===== src/rtl/vedic8_seq_mult_if.sv =====
// Operand/result handshake bundle for the sequential Vedic multiplier.
// The slave side is the multiplier; the master side is source plus sink.
interface vedic8_seq_mult_if #(
  parameter int N = 4
);
  logic [2*N-1:0] a;
  logic [2*N-1:0] b;
  logic           in_valid;
  logic           in_ready;
  logic [4*N-1:0] p;
  logic           out_valid;
  logic           out_ready;

  modport master (
    output a, b, in_valid, out_ready,
    input  in_ready, p, out_valid
  );

  modport slave (
    input  a, b, in_valid, out_ready,
    output in_ready, p, out_valid
  );
endinterface


===== src/rtl/vedic8_seq_mult.sv =====
// 2N x 2N unsigned multiplier: one N x N Urdhva Tiryagbhyam core
// reused over four cycles, partial products accumulated into 4N bits.
module vedic8_seq_mult #(
  parameter int N = 4
) (
  input logic             clk,
  input logic             rst_n,
  vedic8_seq_mult_if.slave bus
);
  localparam int W  = 2 * N;
  localparam int PW = 4 * N;

  typedef enum logic [1:0] {
    IDLE,
    MUL,
    DONE
  } state_t;

  state_t          state;
  logic [1:0]      step;
  logic [W-1:0]    a_q;
  logic [W-1:0]    b_q;
  logic [PW-1:0]   acc;
  logic [PW-1:0]   p_q;
  logic            out_valid_q;

  logic [N-1:0]    x;
  logic [N-1:0]    y;
  logic [W-1:0]    pp;
  logic [W-1:0]    col;
  logic [W-1:0]    carry;
  logic [PW-1:0]   ext;
  logic [PW-1:0]   ext_s;
  logic [PW-1:0]   sum;

  // step[0] picks the a half, step[1] the b half
  assign x = step[0] ? a_q[W-1:N] : a_q[N-1:0];
  assign y = step[1] ? b_q[W-1:N] : b_q[N-1:0];

  // Vertical/crosswise columns, each carry rippling into the next
  always_comb begin
    pp    = '0;
    col   = '0;
    carry = '0;
    for (int k = 0; k < W - 1; k++) begin
      col = carry;
      for (int i = 0; i < N; i++) begin
        for (int j = 0; j < N; j++) begin
          if (i + j == k) begin
            col = col + {{(W-1){1'b0}}, x[i] & y[j]};
          end
        end
      end
      pp[k] = col[0];
      carry = col >> 1;
    end
    pp[W-1] = carry[0];
  end

  always_comb begin
    ext   = {{W{1'b0}}, pp};
    ext_s = ext;
    unique case (step)
      2'd0: ext_s = ext;
      2'd1: ext_s = ext << N;
      2'd2: ext_s = ext << N;
      2'd3: ext_s = ext << W;
      default: ext_s = ext;
    endcase
    sum = acc + ext_s;
  end

  always_ff @(posedge clk) begin
    if (!rst_n) begin
      state       <= IDLE;
      step        <= '0;
      acc         <= '0;
      p_q         <= '0;
      out_valid_q <= 1'b0;
      a_q         <= '0;
      b_q         <= '0;
    end else begin
      unique case (state)
        IDLE: begin
          if (bus.in_valid) begin
            a_q   <= bus.a;
            b_q   <= bus.b;
            acc   <= '0;
            step  <= '0;
            state <= MUL;
          end
        end
        MUL: begin
          acc  <= sum;
          step <= step + 2'd1;
          if (step == 2'd3) begin
            p_q         <= sum;
            out_valid_q <= 1'b1;
            state       <= DONE;
          end
        end
        DONE: begin
          if (bus.out_ready) begin
            out_valid_q <= 1'b0;
            state       <= IDLE;
          end
        end
        default: state <= IDLE;
      endcase
    end
  end

  assign bus.in_ready  = (state == IDLE);
  assign bus.p         = p_q;
  assign bus.out_valid = out_valid_q;
endmodule

===== src/flat_wrapper.sv =====
// flat-port wrapper written by rule: the top's interface ports become plain ports
module vedic8_seq_mult_flat 
#(
  parameter int N = 4
)
  (clk, rst_n, bus_a, bus_b, bus_in_valid, bus_out_ready, bus_in_ready, bus_p, bus_out_valid);
  vedic8_seq_mult_if #(.N(N)) bus_i ();
  input logic clk;
  input logic rst_n;
  input wire logic [$bits(bus_i.a)-1:0] bus_a;
  input wire logic [$bits(bus_i.b)-1:0] bus_b;
  input wire logic [$bits(bus_i.in_valid)-1:0] bus_in_valid;
  input wire logic [$bits(bus_i.out_ready)-1:0] bus_out_ready;
  output wire logic [$bits(bus_i.in_ready)-1:0] bus_in_ready;
  output wire logic [$bits(bus_i.p)-1:0] bus_p;
  output wire logic [$bits(bus_i.out_valid)-1:0] bus_out_valid;
  assign bus_i.a = bus_a;
  assign bus_i.b = bus_b;
  assign bus_i.in_valid = bus_in_valid;
  assign bus_i.out_ready = bus_out_ready;
  assign bus_in_ready = bus_i.in_ready;
  assign bus_p = bus_i.p;
  assign bus_out_valid = bus_i.out_valid;
  vedic8_seq_mult #(.N(N)) u_core (.clk(clk), .rst_n(rst_n), .bus(bus_i));
endmodule

===== config.mk =====
export PLATFORM = ihp-sg13g2
export DESIGN_NAME = vedic8_seq_mult_flat
export DESIGN_NICKNAME = d
export VERILOG_FILES = /design/src/rtl/vedic8_seq_mult_if.sv /design/src/rtl/vedic8_seq_mult.sv /design/src/flat_wrapper.sv
export SDC_FILE = /design/constraint.sdc
export NUM_CORES = 1
export LEC_CHECK = 0
export ABC_AREA = 1
export BUFFER_PORTS_ARGS = -buffer_cell sg13g2_buf_2
export CAP_MARGIN = 20
export CORE_MARGIN = 35
export CORE_UTILIZATION = 50
export DETAILED_ROUTE_END_ITERATION = 10
export PLACE_DENSITY = 0.78
export RECOVER_POWER = 25
export SLEW_MARGIN = 10
export SYNTH_ARGS = -nofsm -noshare
export SYNTH_HDL_FRONTEND = slang
export SYNTH_SLANG_ARGS = --single-unit
export TNS_END_PERCENT = 5

===== constraint.sdc =====
create_clock -name clk -period 3 [get_ports clk]
set_clock_uncertainty 0.05 [all_clocks]
set_input_delay 0.15 -clock clk [delete_from_list [all_inputs] [get_ports clk]]
set_output_delay 0.15 -clock clk [all_outputs]
set_load 0.02 [all_outputs]

===== ihp-sg13g2_excerpts/config.mk =====
# From ihp-sg13g2/config.mk (excerpt)
# A value set with ?= is a default, which the design's own settings replace.
export DONT_USE_CELLS += \
sg13g2_lgcp_1 \
sg13g2_sighold \
sg13g2_slgcp_1 \
sg13g2_dfrbp_2
export IO_PLACER_V ?= Metal2
export IO_PLACER_H ?= Metal3
export CORE_MARGIN ?= 17.5
export PLACE_DENSITY ?= 0.65
export MIN_ROUTING_LAYER    ?= Metal2
export MAX_ROUTING_LAYER    ?= Metal5

===== ihp-sg13g2_excerpts/tech.lef =====
# From ihp-sg13g2/lef/sg13g2_tech.lef (excerpt)
LAYER Metal1
  TYPE ROUTING ;
  DIRECTION HORIZONTAL ;
  PITCH 0.42 ;
  WIDTH 0.16 ;
END Metal1
LAYER Metal2
  TYPE ROUTING ;
  DIRECTION VERTICAL ;
  PITCH 0.48 ;
  WIDTH 0.20 ;
END Metal2
LAYER Metal3
  TYPE ROUTING ;
  DIRECTION HORIZONTAL ;
  PITCH 0.42 ;
  WIDTH 0.20 ;
END Metal3
LAYER Metal4
  TYPE ROUTING ;
  DIRECTION VERTICAL ;
  PITCH 0.48 ;
  WIDTH 0.20 ;
END Metal4
LAYER Metal5
  TYPE ROUTING ;
  DIRECTION HORIZONTAL ;
  PITCH 0.42 ;
  WIDTH 0.20 ;
END Metal5
# From ihp-sg13g2/lef/sg13g2_stdcell.lef (excerpt)
SITE CoreSite
  CLASS CORE ;
  SIZE 0.48 BY 3.78 ;
END CoreSite

===== ihp-sg13g2_excerpts/setRC.tcl =====
# From ihp-sg13g2/setRC.tcl (excerpt)
# kohm/um and pF/um, for estimates until the routed wires are extracted.
set_layer_rc -layer Metal2 -resistance 2.53519E-03 -capacitance 1.69121E-04
set_layer_rc -layer Metal3 -resistance 1.54329E-03 -capacitance 1.82832E-04
set_layer_rc -layer Metal4 -resistance 6.31424E-04 -capacitance 1.66454E-04
set_layer_rc -layer Metal5 -resistance 6.84051E-04 -capacitance 8.57431E-05
set_wire_rc -signal -resistance 2.07259E-03 -capacitance 1.73072E-04
set_wire_rc -clock -resistance 2.48603E-03 -capacitance 1.44812E-04

===== ihp-sg13g2_excerpts/cells.lib =====
/* An excerpt, not the whole library; the values are those that the flow read. Cells: for some kinds
   of gate, the type with the most instances after synthesis of run 1. Some cells of the worst setup
   path after layout of run 1 are included. Some of that path's arcs have their delay table, in
   full. Further tables are examples, with their first few index points only. Everything else is
   left out. */
/* ihp-sg13g2/lib/sg13g2_stdcell_typ_1p20V_25C.lib */
library (sg13g2_stdcell_typ_1p20V_25C) {
  delay_model : table_lookup;
  capacitive_load_unit (1,pf);
  leakage_power_unit : "1pW";
  time_unit : "1ns";
  voltage_unit : "1V";
  input_threshold_pct_fall : 50;
  input_threshold_pct_rise : 50;
  nom_temperature : 25;
  nom_voltage : 1.2;
  output_threshold_pct_fall : 50;
  output_threshold_pct_rise : 50;
  slew_lower_threshold_pct_fall : 20;
  slew_lower_threshold_pct_rise : 20;
  slew_upper_threshold_pct_fall : 80;
  slew_upper_threshold_pct_rise : 80;
  operating_conditions (sg13g2_stdcell_typ_1p20V_25C) {
    process : 1;
    temperature : 25;
    voltage : 1.2;
  }
  lu_table_template (TIMING_DELAY_7x7ds1) {
    variable_1 : input_net_transition;
    variable_2 : total_output_net_capacitance;
  }
  power_lut_template (passive_POWER_7x1ds1) {
    variable_1 : input_transition_time;
  }
  cell (sg13g2_a21oi_1) {
    area : 9.072;
    cell_leakage_power : 114.477;
    pin (Y) {
      direction : "output";
      function : "!((A1*A2)+B1)";
    }
    pin (A1) {
      direction : "input";
      capacitance : 0.00301392;
    }
    pin (A2) {
      direction : "input";
      capacitance : 0.00304949;
    }
    pin (B1) {
      direction : "input";
      capacitance : 0.00287829;
    }
  }
  cell (sg13g2_dfrbpq_1) {
    area : 48.9888;
    cell_leakage_power : 510.516;
    pin (Q) {
      direction : "output";
      function : "IQ";
    }
    pin (CLK) {
      direction : "input";
      capacitance : 0.00276968;
      internal_power () {
        rise_power (passive_POWER_7x1ds1) {
          index_1 ("0.0186, 0.0966");
          values ( \
            "0.0110468, 0.0106605" \
          );
        }
      }
    }
    pin (D) {
      direction : "input";
      capacitance : 0.00141962;
    }
    pin (RESET_B) {
      direction : "input";
      capacitance : 0.00508666;
    }
    ff (IQ,IQN) {
      clear : "RESET_B'";
      clocked_on : "CLK";
      next_state : "D";
    }
  }
  cell (sg13g2_dfrbpq_2) {
    area : 50.8032;
    pin (Q) {
      direction : "output";
      function : "IQ";
      timing () {
        related_pin : "CLK";
        timing_sense : non_unate;
        timing_type : rising_edge;
        cell_rise (TIMING_DELAY_7x7ds1) {
          index_1 ("0.0186, 0.0966, 0.174, 0.3294, 0.6408, 1.263, 2.5074");
          index_2 ("0.001, 0.0468, 0.078, 0.1296, 0.216, 0.36, 0.6");
          values ( \
            "0.167479, 0.239245, 0.282804, 0.354412, 0.474129, 0.673521, 1.006", \
            "0.205028, 0.276785, 0.320311, 0.392013, 0.511729, 0.711206, 1.04357", \
            "0.230715, 0.302456, 0.345941, 0.417511, 0.537241, 0.736556, 1.0695", \
            "0.269105, 0.340814, 0.384362, 0.455974, 0.575667, 0.774967, 1.10725", \
            "0.3243, 0.396061, 0.439583, 0.511148, 0.630938, 0.830225, 1.16242", \
            "0.400433, 0.47233, 0.515871, 0.587529, 0.707205, 0.906748, 1.23883", \
            "0.502744, 0.575123, 0.618683, 0.690349, 0.810033, 1.00941, 1.34157" \
          );
        }
      }
    }
    pin (CLK) {
      direction : "input";
      capacitance : 0.00277906;
    }
    pin (D) {
      direction : "input";
      capacitance : 0.00142328;
    }
    pin (RESET_B) {
      direction : "input";
      capacitance : 0.00513072;
    }
    ff (IQ,IQN) {
      clear : "RESET_B'";
      clocked_on : "CLK";
      next_state : "D";
    }
  }
  cell (sg13g2_inv_1) {
    area : 5.4432;
    cell_leakage_power : 63.0032;
    pin (Y) {
      direction : "output";
      function : "!(A)";
    }
    pin (A) {
      direction : "input";
      capacitance : 0.00286745;
    }
  }
  cell (sg13g2_nand2_1) {
    area : 7.2576;
    cell_leakage_power : 81.2456;
    pin (Y) {
      direction : "output";
      function : "!(A*B)";
    }
    pin (A) {
      direction : "input";
      capacitance : 0.00288593;
    }
    pin (B) {
      direction : "input";
      capacitance : 0.00297812;
    }
  }
  cell (sg13g2_nand3_1) {
    area : 9.072;
    pin (Y) {
      direction : "output";
      function : "!(A*B*C)";
      timing () {
        related_pin : "B";
        timing_sense : negative_unate;
        timing_type : combinational;
        cell_rise (TIMING_DELAY_7x7ds1) {
          index_1 ("0.0186, 0.0966, 0.174, 0.3294, 0.6408, 1.263, 2.5074");
          index_2 ("0.001, 0.0234, 0.039, 0.0648, 0.108, 0.18, 0.3");
          values ( \
            "0.0295372, 0.0930953, 0.136422, 0.208544, 0.327595, 0.527243, 0.85908", \
            "0.057047, 0.136423, 0.18092, 0.252667, 0.372284, 0.571684, 0.903882", \
            "0.0721303, 0.171405, 0.220565, 0.294749, 0.414805, 0.614123, 0.946171", \
            "0.0919035, 0.226326, 0.287454, 0.373062, 0.500542, 0.702267, 1.03455", \
            "0.116275, 0.306293, 0.388494, 0.499949, 0.652717, 0.873069, 1.21365", \
            "0.142293, 0.409546, 0.527117, 0.676919, 0.880621, 1.15463, 1.53984", \
            "0.164137, 0.535143, 0.703779, 0.922972, 1.20536, 1.57533, 2.06682" \
          );
        }
      }
    }
    pin (A) {
      direction : "input";
      capacitance : 0.00287977;
    }
    pin (B) {
      direction : "input";
      capacitance : 0.00300949;
    }
    pin (C) {
      direction : "input";
      capacitance : 0.00297917;
    }
  }
  cell (sg13g2_o21ai_1) {
    area : 9.072;
    cell_leakage_power : 126.64;
    pin (Y) {
      direction : "output";
      function : "!((A1+A2)*B1)";
    }
    pin (A1) {
      direction : "input";
      capacitance : 0.00337155;
    }
    pin (A2) {
      direction : "input";
      capacitance : 0.0033406;
    }
    pin (B1) {
      direction : "input";
      capacitance : 0.00320963;
    }
  }
}

### Use of the excerpt's cells after synthesis of run 1

Cells by type
* nand2_1: count 100, area of all instances 725.8 um^2
* inv_1: count 74, area of all instances 402.8 um^2
* a21oi_1: count 59, area of all instances 535.2 um^2
* dfrbpq_1: count 53, area of all instances 2596.4 um^2
* o21ai_1: count 43, area of all instances 390.1 um^2
* nand3_1: count 32, area of all instances 290.3 um^2
* other types (20): count 160, area of all instances 1636.5 um^2
* total: count 521, area of all instances 6577.1 um^2

### Slew, load and delay along the final worst setup path of run 1

Extracted parasitics: loads include the wires, and delays are computed at the effective capacitance, not at the whole load.

* path type: register to register
* launch clock arrival: 0.2382 ns

Arcs
* dfrbpq_2: timing arc CLK to Q, transitions rise to rise, wire delay to the input 0.0000 ns, input transition 0.0521 ns, output load 0.0295 pF, arc delay 0.2280 ns, arrival at the output 0.4663 ns
* buf_2: timing arc A to X, transitions rise to rise, wire delay to the input 0.0005 ns, input transition 0.0710 ns, output load 0.0128 pF, arc delay 0.0994 ns, arrival at the output 0.5662 ns
* nand2_2: timing arc B to Y, transitions rise to fall, wire delay to the input 0.0002 ns, input transition 0.0384 ns, output load 0.0062 pF, arc delay 0.0512 ns, arrival at the output 0.6175 ns
* nand2_2: timing arc B to Y, transitions fall to rise, wire delay to the input 0.0000 ns, input transition 0.0379 ns, output load 0.0163 pF, arc delay 0.0540 ns, arrival at the output 0.6716 ns
* nand2_2: timing arc A to Y, transitions rise to fall, wire delay to the input 0.0002 ns, input transition 0.0487 ns, output load 0.0092 pF, arc delay 0.0552 ns, arrival at the output 0.7270 ns
* nor2_2: timing arc B to Y, transitions fall to rise, wire delay to the input 0.0000 ns, input transition 0.0431 ns, output load 0.0113 pF, arc delay 0.0709 ns, arrival at the output 0.7979 ns
* nand2_2: timing arc A to Y, transitions rise to fall, wire delay to the input 0.0002 ns, input transition 0.0656 ns, output load 0.0181 pF, arc delay 0.0824 ns, arrival at the output 0.8804 ns
* nand3_1: timing arc B to Y, transitions fall to rise, wire delay to the input 0.0002 ns, input transition 0.0700 ns, output load 0.0108 pF, arc delay 0.0801 ns, arrival at the output 0.9608 ns
* nand3_1: timing arc B to Y, transitions rise to fall, wire delay to the input 0.0001 ns, input transition 0.0663 ns, output load 0.0068 pF, arc delay 0.1056 ns, arrival at the output 1.0664 ns
* nand2_2: timing arc B to Y, transitions fall to rise, wire delay to the input 0.0001 ns, input transition 0.0812 ns, output load 0.0174 pF, arc delay 0.0729 ns, arrival at the output 1.1394 ns
* nand3_1: timing arc A to Y, transitions rise to fall, wire delay to the input 0.0002 ns, input transition 0.0568 ns, output load 0.0106 pF, arc delay 0.1169 ns, arrival at the output 1.2564 ns
* nand3_1: timing arc A to Y, transitions fall to rise, wire delay to the input 0.0001 ns, input transition 0.1112 ns, output load 0.0124 pF, arc delay 0.0959 ns, arrival at the output 1.3524 ns
* (+19 left out)
* nand2_2: timing arc A to Y, transitions rise to fall, wire delay to the input 0.0001 ns, input transition 0.0411 ns, output load 0.0167 pF, arc delay 0.0703 ns, arrival at the output 2.9446 ns
* nand2_2: timing arc A to Y, transitions fall to rise, wire delay to the input 0.0003 ns, input transition 0.0627 ns, output load 0.0070 pF, arc delay 0.0414 ns, arrival at the output 2.9863 ns
* nand3_1: timing arc A to Y, transitions rise to fall, wire delay to the input 0.0001 ns, input transition 0.0322 ns, output load 0.0067 pF, arc delay 0.0837 ns, arrival at the output 3.0701 ns
* nand2_1: timing arc A to Y, transitions fall to rise, wire delay to the input 0.0001 ns, input transition 0.0785 ns, output load 0.0074 pF, arc delay 0.0619 ns, arrival at the output 3.1320 ns
* nand3_1: timing arc A to Y, transitions rise to fall, wire delay to the input 0.0001 ns, input transition 0.0493 ns, output load 0.0096 pF, arc delay 0.1083 ns, arrival at the output 3.2404 ns
* nand2_2: timing arc A to Y, transitions fall to rise, wire delay to the input 0.0001 ns, input transition 0.1029 ns, output load 0.0074 pF, arc delay 0.0526 ns, arrival at the output 3.2930 ns
* nand3_1: timing arc A to Y, transitions rise to fall, wire delay to the input 0.0000 ns, input transition 0.0405 ns, output load 0.0097 pF, arc delay 0.1054 ns, arrival at the output 3.3985 ns
* nand2_2: timing arc A to Y, transitions fall to rise, wire delay to the input 0.0001 ns, input transition 0.1058 ns, output load 0.0103 pF, arc delay 0.0589 ns, arrival at the output 3.4574 ns
* nand2_2: timing arc A to Y, transitions rise to fall, wire delay to the input 0.0001 ns, input transition 0.0456 ns, output load 0.0063 pF, arc delay 0.0474 ns, arrival at the output 3.5049 ns
* nand2_2: timing arc A to Y, transitions fall to rise, wire delay to the input 0.0000 ns, input transition 0.0367 ns, output load 0.0085 pF, arc delay 0.0365 ns, arrival at the output 3.5414 ns
* nand3_1: timing arc A to Y, transitions rise to fall, wire delay to the input 0.0001 ns, input transition 0.0328 ns, output load 0.0062 pF, arc delay 0.0807 ns, arrival at the output 3.6222 ns
* a21oi_1: timing arc A1 to Y, transitions fall to rise, wire delay to the input 0.0001 ns, input transition 0.0846 ns, output load 0.0024 pF, arc delay 0.0771 ns, arrival at the output 3.6993 ns

* data arrival time: 3.6994 ns
* data required time: 3.0646 ns
* path slack: -0.6347 ns

==> results of run 1 <==
[power by group through the flow]
stage	registers, uW	clock network [uW]	logic, uW
floorplan	1000	0	120
finish	990	296	200
CTS	989	307	192
detailed placement	1000	0	177
global route	989	335	223
global placement	1000	0	172
[final cells by class]
type	instances	area (sq um)
Clock buffer	13	160
Fill cell	680	4170
Sequential cell	53	2600
Tie cell	53	385
Clock inverter	3	16.3
Timing Repair Buffer	168	1290
Inverter	80	454
Multi-Input combinational cell	370	3450
[placed cells by master (no fill, tap or decap), types with 34 or more instances in the layout]
master    Yosys  routed
o21ai_1      43      43
dfrbpq_1     53      51
a21oi_1      59      52
buf_1        14     139
nor2_1       38      34
nand2_2      29      46
nand2_1     100      83
tiehi         1      53
inv_1        74      73
[cells in the mapped netlist, drive strengths merged]
library cell	n	area, sq um
xor2	4	58.1
nand3b	1	12.7
a22oi	3	32.5
inv	80	446
nand3	32	290
nor2b	12	112
xnor2	16	232
dfrbpq	53	2600
buf	17	201
nand2	129	1040
a21o	2	25.4
a21oi	64	608
nor2	43	330
and2	8	74.4
tiehi	1	7.26
o21ai	43	390
nand2b	10	90.7
or2	3	27.2
[per-layer routing]
metal   vias up  share of wire  track usage
Metal1     2054              -            -
Metal2     1632           0.56        0.141
Metal3      111           0.40       0.0802
Metal4        0          0.046      0.00116
Metal5        -              0            0
[kinds of logic (layout without fill, tap and decap cells)]
family | Yosys count | in the layout | share of synthesized area
AOI/OAI and AO/OA | 112 | 112 | 0.161
xor gates and xnor gates | 20 | 20 | 0.0441
buffers and inverters | 97 | 264 | 0.0985
DFF | 53 | 53 | 0.395
other | 1 | 53 | 0.00110
and+or+nand+nor | 238 | 238 | 0.301
[repair_timing]
action,in CTS,in global routing
setup endpoints to repair,21,23
hold endpoints to repair,1,0
gates resized for setup,17,24
hold buffers,1,0
pin swaps,12,20
setup buffers,23,5
[critical path: cells and delay by family, from the launching register on]
family,cells,cell delay (ps)
XOR/XNOR,1,180
AO/OA/AOI/OAI,4,420
AND/OR/NAND/NOR,34,2440
flip-flops,1,230
buffers and inverters,3,200
[flip-flops by register name, indices dropped and copies added, names as in the netlist]
signal / flops
u_core.b_q: 8
u_core.bus.p: 16
u_core.state: 2
u_core.bus.out_valid: 1
u_core.step: 2
u_core.a_q: 8
u_core.acc: 16
[metrics by stage]
step	instance area [sq um]	setup slack, ps	hold WS [ps]	instances
after global routing	8350	-975	34.7	740
after CTS	8250	-530	42.4	735
after detailed placement	7830	-557	235	695
after global placement	7830	-287	229	695
final	8350	-635	54.0	740
after floorplan	6960	-151	172	573
[path summary, 6_finish.rpt]
check | start | to | slack [ps] | cells past startpoint
hold reg to reg | u_core.a_q[3] | u_core.a_q[3] | 250 | 2
setup / recovery | u_core.step[1] | u_core.acc[15] | -630 | 42
setup reg to reg | u_core.step[1] | u_core.acc[15] | -630 | 42
hold / removal | bus_b[1] | u_core.b_q[1] | 50 | 3
==> key figures, run 1 <==
Power and ir drop
  – Switch share: 0.200
  – NetSw: slightly below 300 uW
  – Clk network pwr share: 0.199
  – Overall power: 1490 uW
  – P_int: 1190 uW
  – Leakage: roughly 0.3 uW
  – Maximum VDD drop: between 4 and 5 mV
  – Register share of total power: 0.666
  – P per Cell Area: 178 nW/um^2
  – Part of the power in combinational logic: 0.135

Clock network
  – Clock Sinks: 53
  – H-tree Lvls: 3
  – CTS tree: built
  – Worst skew pair latency: between 200 and 250 ps
  – TritonCTS Buffers: 9
  – Worst-path clk slew: around 50 ps
  – Clock root buffer: buf_4
  – CTS Buffer Depth: 2

Route
  – Metal3 WL: 5370 microns
  – DR WL Metal4: between 600 and 700 microns
  – Initial DRC Count: between 200 and 250
  – Metal2 WL: 7560 microns
  – Via density per instance: about 5.1
  – Final wirelength: roughly 14000 microns
  – Residual DRC: 0
  – Drt first pass iters: 4
  – Post-route ant nets: 0
  – Via count: about 3800
  – WL/cell: 18.3 microns

STA
  – Final Cycle Share: 1.21
  – Fin crit period: about 3600 ps
  – Pins Over Slew Limit: 0
  – Final worst setup slack: -635 ps
  – Final hold vios: 0
  – RSZ-0062 raised after global routing: true
  – Setup TNS: -8700 ps
  – Slew headroom: 0.879
  – Number of max-fanout violations in the final report: 0
  – Final setup violation count: 21
  – Max frequency: 275 MHz
  – Worst slew pin tran: around 300 ps

Placed design
  – DP Wirelength: ~11000 microns
  – RePlAce Congestion: approximately 0.50
  – Input/output buffers: 37

Floorplanning
  – Core area: about 13000 sq um
  – Starting density of the core: 0.525
  – Tap cells: 0
  – Row count: 29
  – Die height: about 180 microns
  – Die ar.: 34100 sq um
  – Chip Width: between 150 and 200 microns
  – # IOs: 38

Setup path
  – Crit end category: register
  – Critical path required time: just over 3000 ps
  – Critical path's largest stage delay: 230 ps
  – Cell mode on critical path: nand2_2
  – WP data arrival: between 3000 and 4000 ps
  – Critical Path Source Type: register
  – Crit Path Class: register to register
  – CP max FO: 5
  – CP max stage cell: dfrbpq_2

Logic synthesis
  – Sequential fraction of the synthesis area: 0.395
  – Number of synthesized register bits: 53
  – Synthesized area per cell: around 13 sq um
  – Synth cell types: 26
  – Yosys warning count: 1
  – Post-Syn Area: ~6600 sq um
  – Synth Instances: ~520

GRT
  – Tot GR Track Use: 0.0540
  – Initial antenna violation count: 0
  – First-pass GRT wire length: 22000 microns
  – Vias in the first global route: 3715
  – Pin count of the biggest net entering global routing: 9
  – Gr ovfl total: 0

Finish
  – Number of diodes: 0
  – Util after Layout: 0.667
  – Area delta synth->final: 26.9%
  – Fraction of layout cells with a size suffix above 1: 0.169
  – Final nets: 755

Worst hold path
  – Type of the tightest min-delay check: primary input to register

Status
  – Failing checks: negative setup slack
  – Status: complete, but fails checks

Run
  – Max Cap Viol: 0
(Power assumes the default switching activity.)
==> run 2, diff against run 1 <==
--- a/config.mk
+++ b/config.mk
@@ -12,7 +12,6 @@
 export CORE_UTILIZATION = 50
 export DETAILED_ROUTE_END_ITERATION = 10
 export PLACE_DENSITY = 0.78
-export RECOVER_POWER = 25
 export SLEW_MARGIN = 10
 export SYNTH_ARGS = -nofsm -noshare
 export SYNTH_HDL_FRONTEND = slang
==> key figures, run 2 (same netlist as run 1, synthesis figures left out) <==
Status
  – Failing checks: negative setup slack
  – Status: complete, but fails checks

STA
  – Fin crit period: ~3600 ps
  – Slew headroom: 0.879
  – Final worst setup slack: -637 ps
  – Final setup violation count: 21
  – RSZ-0062 raised after global routing: true
  – Max frequency: 275 MHz
  – Number of max-fanout violations in the final report: 0
  – Pins Over Slew Limit: 0
  – Fin Hold WS: around 54 ps
  – Final Cycle Share: 1.21
  – Worst slew pin tran: around 300 ps
  – Final hold vios: 0

GRT
  – First-pass GRT wire length: about 22000 microns
  – Pin count of the biggest net entering global routing: 9
  – Gr ovfl total: 0
  – Initial antenna violation count: 0
  – Tot GR Track Use: 0.0540
  – Vias in the first global route: 3715

Floorplanning
  – Starting density of the core: 0.525
  – Core area: between 10000 and 15000 sq um
  – Row count: 29
  – Die ar.: approximately 34000 sq um
  – Tap cells: 0
  – Chip Width: roughly 180 microns
  – Die height: between 150 and 200 microns
  – # IOs: 38

Setup path
  – Reg2reg setup slack: -640 ps
  – Critical path required time: 3060 ps
  – Crit end category: register
  – Cell mode on critical path: nand2_2
  – Worst R2R Start: u_core.step[1]
  – Crit Path Class: register to register
  – Critical path's largest stage delay: 230 ps
  – Number of cells on the worst reg-to-reg path: between 40 and 50
  – WP data arrival: 3700 ps
  – Worst R2R End: u_core.acc[15]
  – Crit path max-delay family: simple AND/OR/NAND/NOR gates
  – CP max FO: 5
  – Critical Path Source Type: register
  – WP buf/inv: 3
  – CP max stage cell: dfrbpq_2

Clock network
  – Worst-path clk slew: around 50 ps
  – H-tree Lvls: 3
  – Clock root buffer: buf_4
  – Clock Sinks: 53
  – CTS tree: built
  – CTS Buffer Depth: 2
  – Worst skew pair latency: roughly 240 ps
  – TritonCTS Buffers: 9

Route
  – Residual DRC: 0
  – Post-route ant nets: 0
  – Drt first pass iters: 4
  – WL/cell: around 18 microns
  – Via count: around 3800
  – Initial DRC Count: about 160
  – Via density per instance: just over 5
  – Final wirelength: roughly 14000 microns

Placed design
  – Input/output buffers: 37
  – Placed cell areas: roughly 7800 sq um
  – Placed cell count: around 700
  – DP Wirelength: roughly 11000 microns
  – RePlAce Congestion: 0.496

Power and ir drop
  – Leakage: about 0.30 uW
  – Overall power: between 1000 and 1500 uW
  – P per Cell Area: roughly 180 nW/um^2
  – Maximum VDD drop: 4.16 mV

Finish
  – Area delta synth->final: 27.3%
  – Final nets: 755
  – Most frequent cells in the layout: buf_1 (127), nand2_1 (83), inv_1 (73), tiehi (53), a21oi_1 (52)
  – Number of diodes: 0
  – Final Cell Area: 8370 sq um
  – Fraction of layout cells with a size suffix above 1: 0.185
  – Final cell count without fillers: 740
  – Commonest non-fill, non-tap cell in the layout: buf_1

Worst hold path
  – Hold-critical path depth: 3
  – Hold path startpoint: bus_b[1]
  – Type of the tightest min-delay check: primary input to register
  – Worst Hold Endpoint: u_core.b_q[1]

Run
  – Max Cap Viol: 0
run 2: cell count changes in the layout (fill, tap and decap cells not counted):
| cell | previous run | this run |
|---|---|---|
| buf_1 | 139 | 127 |
| buf_2 | 32 | 44 |
run 2: metal layers:
metal	wire, microns	global-route usage
Metal4	562	0.00116
Metal3	5380	0.0802
Metal5	0	0
Metal2	7640	0.141
run 2: layout make-up:
type	instances	area, sq um
Fill cell	671	4150
Sequential cell	53	2600
Tie cell	53	385
Inverter	80	454
Clock inverter	3	16.3
Clock buffer	13	160
Multi-Input combinational cell	370	3450
Timing Repair Buffer	168	1310
run 2: per-stage QoR:
step,TNS [ps],worst slack (ps),util
after floorplan,-634,-151,-
after global placement,-2630,-287,0.626
after detailed placement,-7160,-557,0.626
after CTS,-6500,-530,0.659
after global routing,-15370,-975,0.668
final,-8710,-637,0.668
run 2: how the worst max path moves through the flow:
stage / endpoint / from / cells past startpoint / slack [ps]
2_1_floorplan: u_core.acc[15] / u_core.step[0] / 39 / -150
3_3_place_gp: u_core.acc[14] / u_core.step[0] / 38 / -290
3_5_place_dp: u_core.acc[14] / u_core.step[0] / 38 / -560
4_1_cts: u_core.acc[15] / u_core.step[1] / 40 / -530
5_1_grt: u_core.acc[14] / u_core.step[1] / 41 / -980
6_report: u_core.acc[15] / u_core.step[1] / 42 / -640
run 2: timing repair:
| action | CTS | global route |
|---|---|---|
| hold endpoints to repair | 1 | 0 |
| cloned | 0 | 0 |
| setup buffers | 23 | 5 |
| pin swaps | 12 | 20 |
| endpoints found under the setup margin | 21 | 23 |
| gates resized for setup | 17 | 24 |
| hold buffers | 1 | 0 |
run 2: tightest hold or removal path: cells and delay by family:
family / cells / cell delay [ps]
compound gates: 2 / 110
buf+inv: 1 / 60
run 2: power by group:
part           internal, uW  switching [uW]
combinational          78.6             122
clock                   129             166
sequential              980            9.42
==> run 3, diff against run 2 <==
--- a/config.mk
+++ b/config.mk
@@ -9,9 +9,9 @@
 export BUFFER_PORTS_ARGS = -buffer_cell sg13g2_buf_2
 export CAP_MARGIN = 20
 export CORE_MARGIN = 35
-export CORE_UTILIZATION = 50
+export CORE_UTILIZATION = 54
 export DETAILED_ROUTE_END_ITERATION = 10
-export PLACE_DENSITY = 0.78
+export PLACE_DENSITY = 0.83
 export SLEW_MARGIN = 10
 export SYNTH_ARGS = -nofsm -noshare
 export SYNTH_HDL_FRONTEND = slang
==> key figures, run 3 (same netlist as run 1, synthesis figures left out) <==
Setup path
  – CP max FO: 6
  – Critical path's largest stage delay: around 250 ps
  – Crit Path Class: register to register
  – WP data arrival: 3810 ps
  – Critical path required time: roughly 3100 ps
  – Crit end category: register
  – Cell mode on critical path: nand2_2
  – Critical Path Source Type: register
  – CP max stage cell: dfrbpq_2

Finish
  – Commonest non-fill, non-tap cell in the layout: buf_1
  – Final cell count without fillers: around 730
  – Number of diodes: 0
  – Util after Layout: 0.720
  – Final nets: ~750
  – Area delta synth->final: 27.4%
  – Final Cell Area: 8380 sq um
  – Fraction of layout cells with a size suffix above 1: 0.192
  – Most frequent cells in the layout: buf_1 (118), nand2_1 (80), inv_1 (74), tiehi (53)
  – # fillers: 594

STA
  – Setup TNS: -10890 ps
  – Slew headroom: 0.885
  – Final worst setup slack: -752 ps
  – Fin Hold WS: between 70 and 80 ps
  – Pins Over Slew Limit: 0
  – Final Cycle Share: 1.25
  – Number of max-fanout violations in the final report: 0
  – Max frequency: ~270 MHz
  – Worst slew pin tran: ~290 ps
  – Fin crit period: between 3000 and 4000 ps
  – Final setup violation count: 22
  – RSZ-0062 raised after global routing: true
  – Final hold vios: 0

Placed design
  – RePlAce Congestion: around 0.5
  – Placed cell count: just under 700
  – Input/output buffers: 37
  – DP Wirelength: 10800 microns
  – Placed cell areas: 7820 sq um

Clock network
  – CTS tree: built
  – CTS Buffer Depth: 2
  – Clock Sinks: between 50 and 60
  – H-tree Lvls: 3
  – Worst-path clk slew: approximately 60 ps
  – Clock root buffer: buf_4
  – TritonCTS Buffers: 9
  – Worst skew pair latency: between 200 and 250 ps

Route
  – WL/cell: 19.1 microns
  – Via density per instance: between 5 and 6
  – Drt first pass iters: 4
  – Residual DRC: 0
  – Initial DRC Count: 236
  – Final wirelength: 14000 microns
  – Post-route ant nets: 0
  – Via count: around 3800

Run
  – Max Cap Viol: 0

GRT
  – Initial antenna violation count: 0
  – Tot GR Track Use: 0.0544
  – Vias in the first global route: roughly 3600
  – Pin count of the biggest net entering global routing: 9
  – Gr ovfl total: 0
  – First-pass GRT wire length: around 22000 microns

Power and ir drop
  – Maximum VDD drop: 5.72 mV
  – P per Cell Area: roughly 180 nW/um^2
  – Leakage: around 0.24 uW

Floorplanning
  – # IOs: 38
  – Die height: around 180 microns
  – Tap cells: 0
  – Core area: roughly 12000 sq um
  – Row count: 28
  – Chip Width: between 150 and 200 microns
  – Starting density of the core: 0.565
  – Die ar.: between 30000 and 40000 sq um

Worst hold path
  – Type of the tightest min-delay check: primary input to register

Status
  – Status: complete, but fails checks
  – Failing checks: negative setup slack
## run 3: cell types whose count changed in the layout (fill, tap and decap cells not counted), sizes merged
cell and change:
buf -7
## run 3: layout make-up
cell class                      count  area, sq um  area share
Multi-Input combinational cell    370         3460       0.413
Sequential cell                    53         2600       0.310
Timing Repair Buffer              161         1300       0.155
Inverter                           80          459      0.0548
Tie cell                           53          385      0.0459
Clock buffer                       13          160      0.0191
Clock inverter                      3         16.3     0.00195
## run 3: critical path: cells and delay by family, from the launching register on
family	cells	cell delay, ps
AND/OR/NAND/NOR	29	2220
buffers and inverters	8	540
XOR/XNOR	2	340
AO/OA/AOI/OAI	3	260
flip-flops	1	250
## run 3: through the flow
| stage | setup WS (ps) | total power (uW) |
|---|---|---|
| after floorplan | -151 | 1120 |
| after global placement | -272 | 1170 |
| after detailed placement | -553 | 1180 |
| after CTS | -544 | 1480 |
| after global routing | -1070 | 1550 |
| final | -752 | 1490 |
## run 3: metal layers
| layer | track usage | wire length, microns | vias to the layer above |
|---|---|---|---|
| Metal5 | 0 | 27 | - |
| Metal4 | 0 | 743 | 2 |
| Metal3 | 0.0803 | 5150 | 132 |
| Metal2 | 0.144 | 8090 | 1599 |
| Metal1 | - | - | 2044 |
## run 3: final timing paths
check	from	endpoint	slack [ps]	cells past startpoint
max	u_core.step[0]	u_core.acc[15]	-750	42
min reg2reg	u_core.b_q[7]	u_core.b_q[7]	250	2
min	bus_a[3]	u_core.a_q[3]	70	3
max reg2reg	u_core.step[0]	u_core.acc[15]	-750	42
## run 3: what timing repair did
item	CTS	global route
setup endpoints to repair	19	24
hold endpoints to repair	1	0
pin swaps	5	30
setup buffers	13	12
resized for setup	6	41
hold buffers	1	0
## run 3: where the power goes
part / switching (uW) / internal (uW)
Clock: 161 / 129
Sequential: 11.7 / 981
Combinational: 126 / 80.8
Total: 298 / 1190
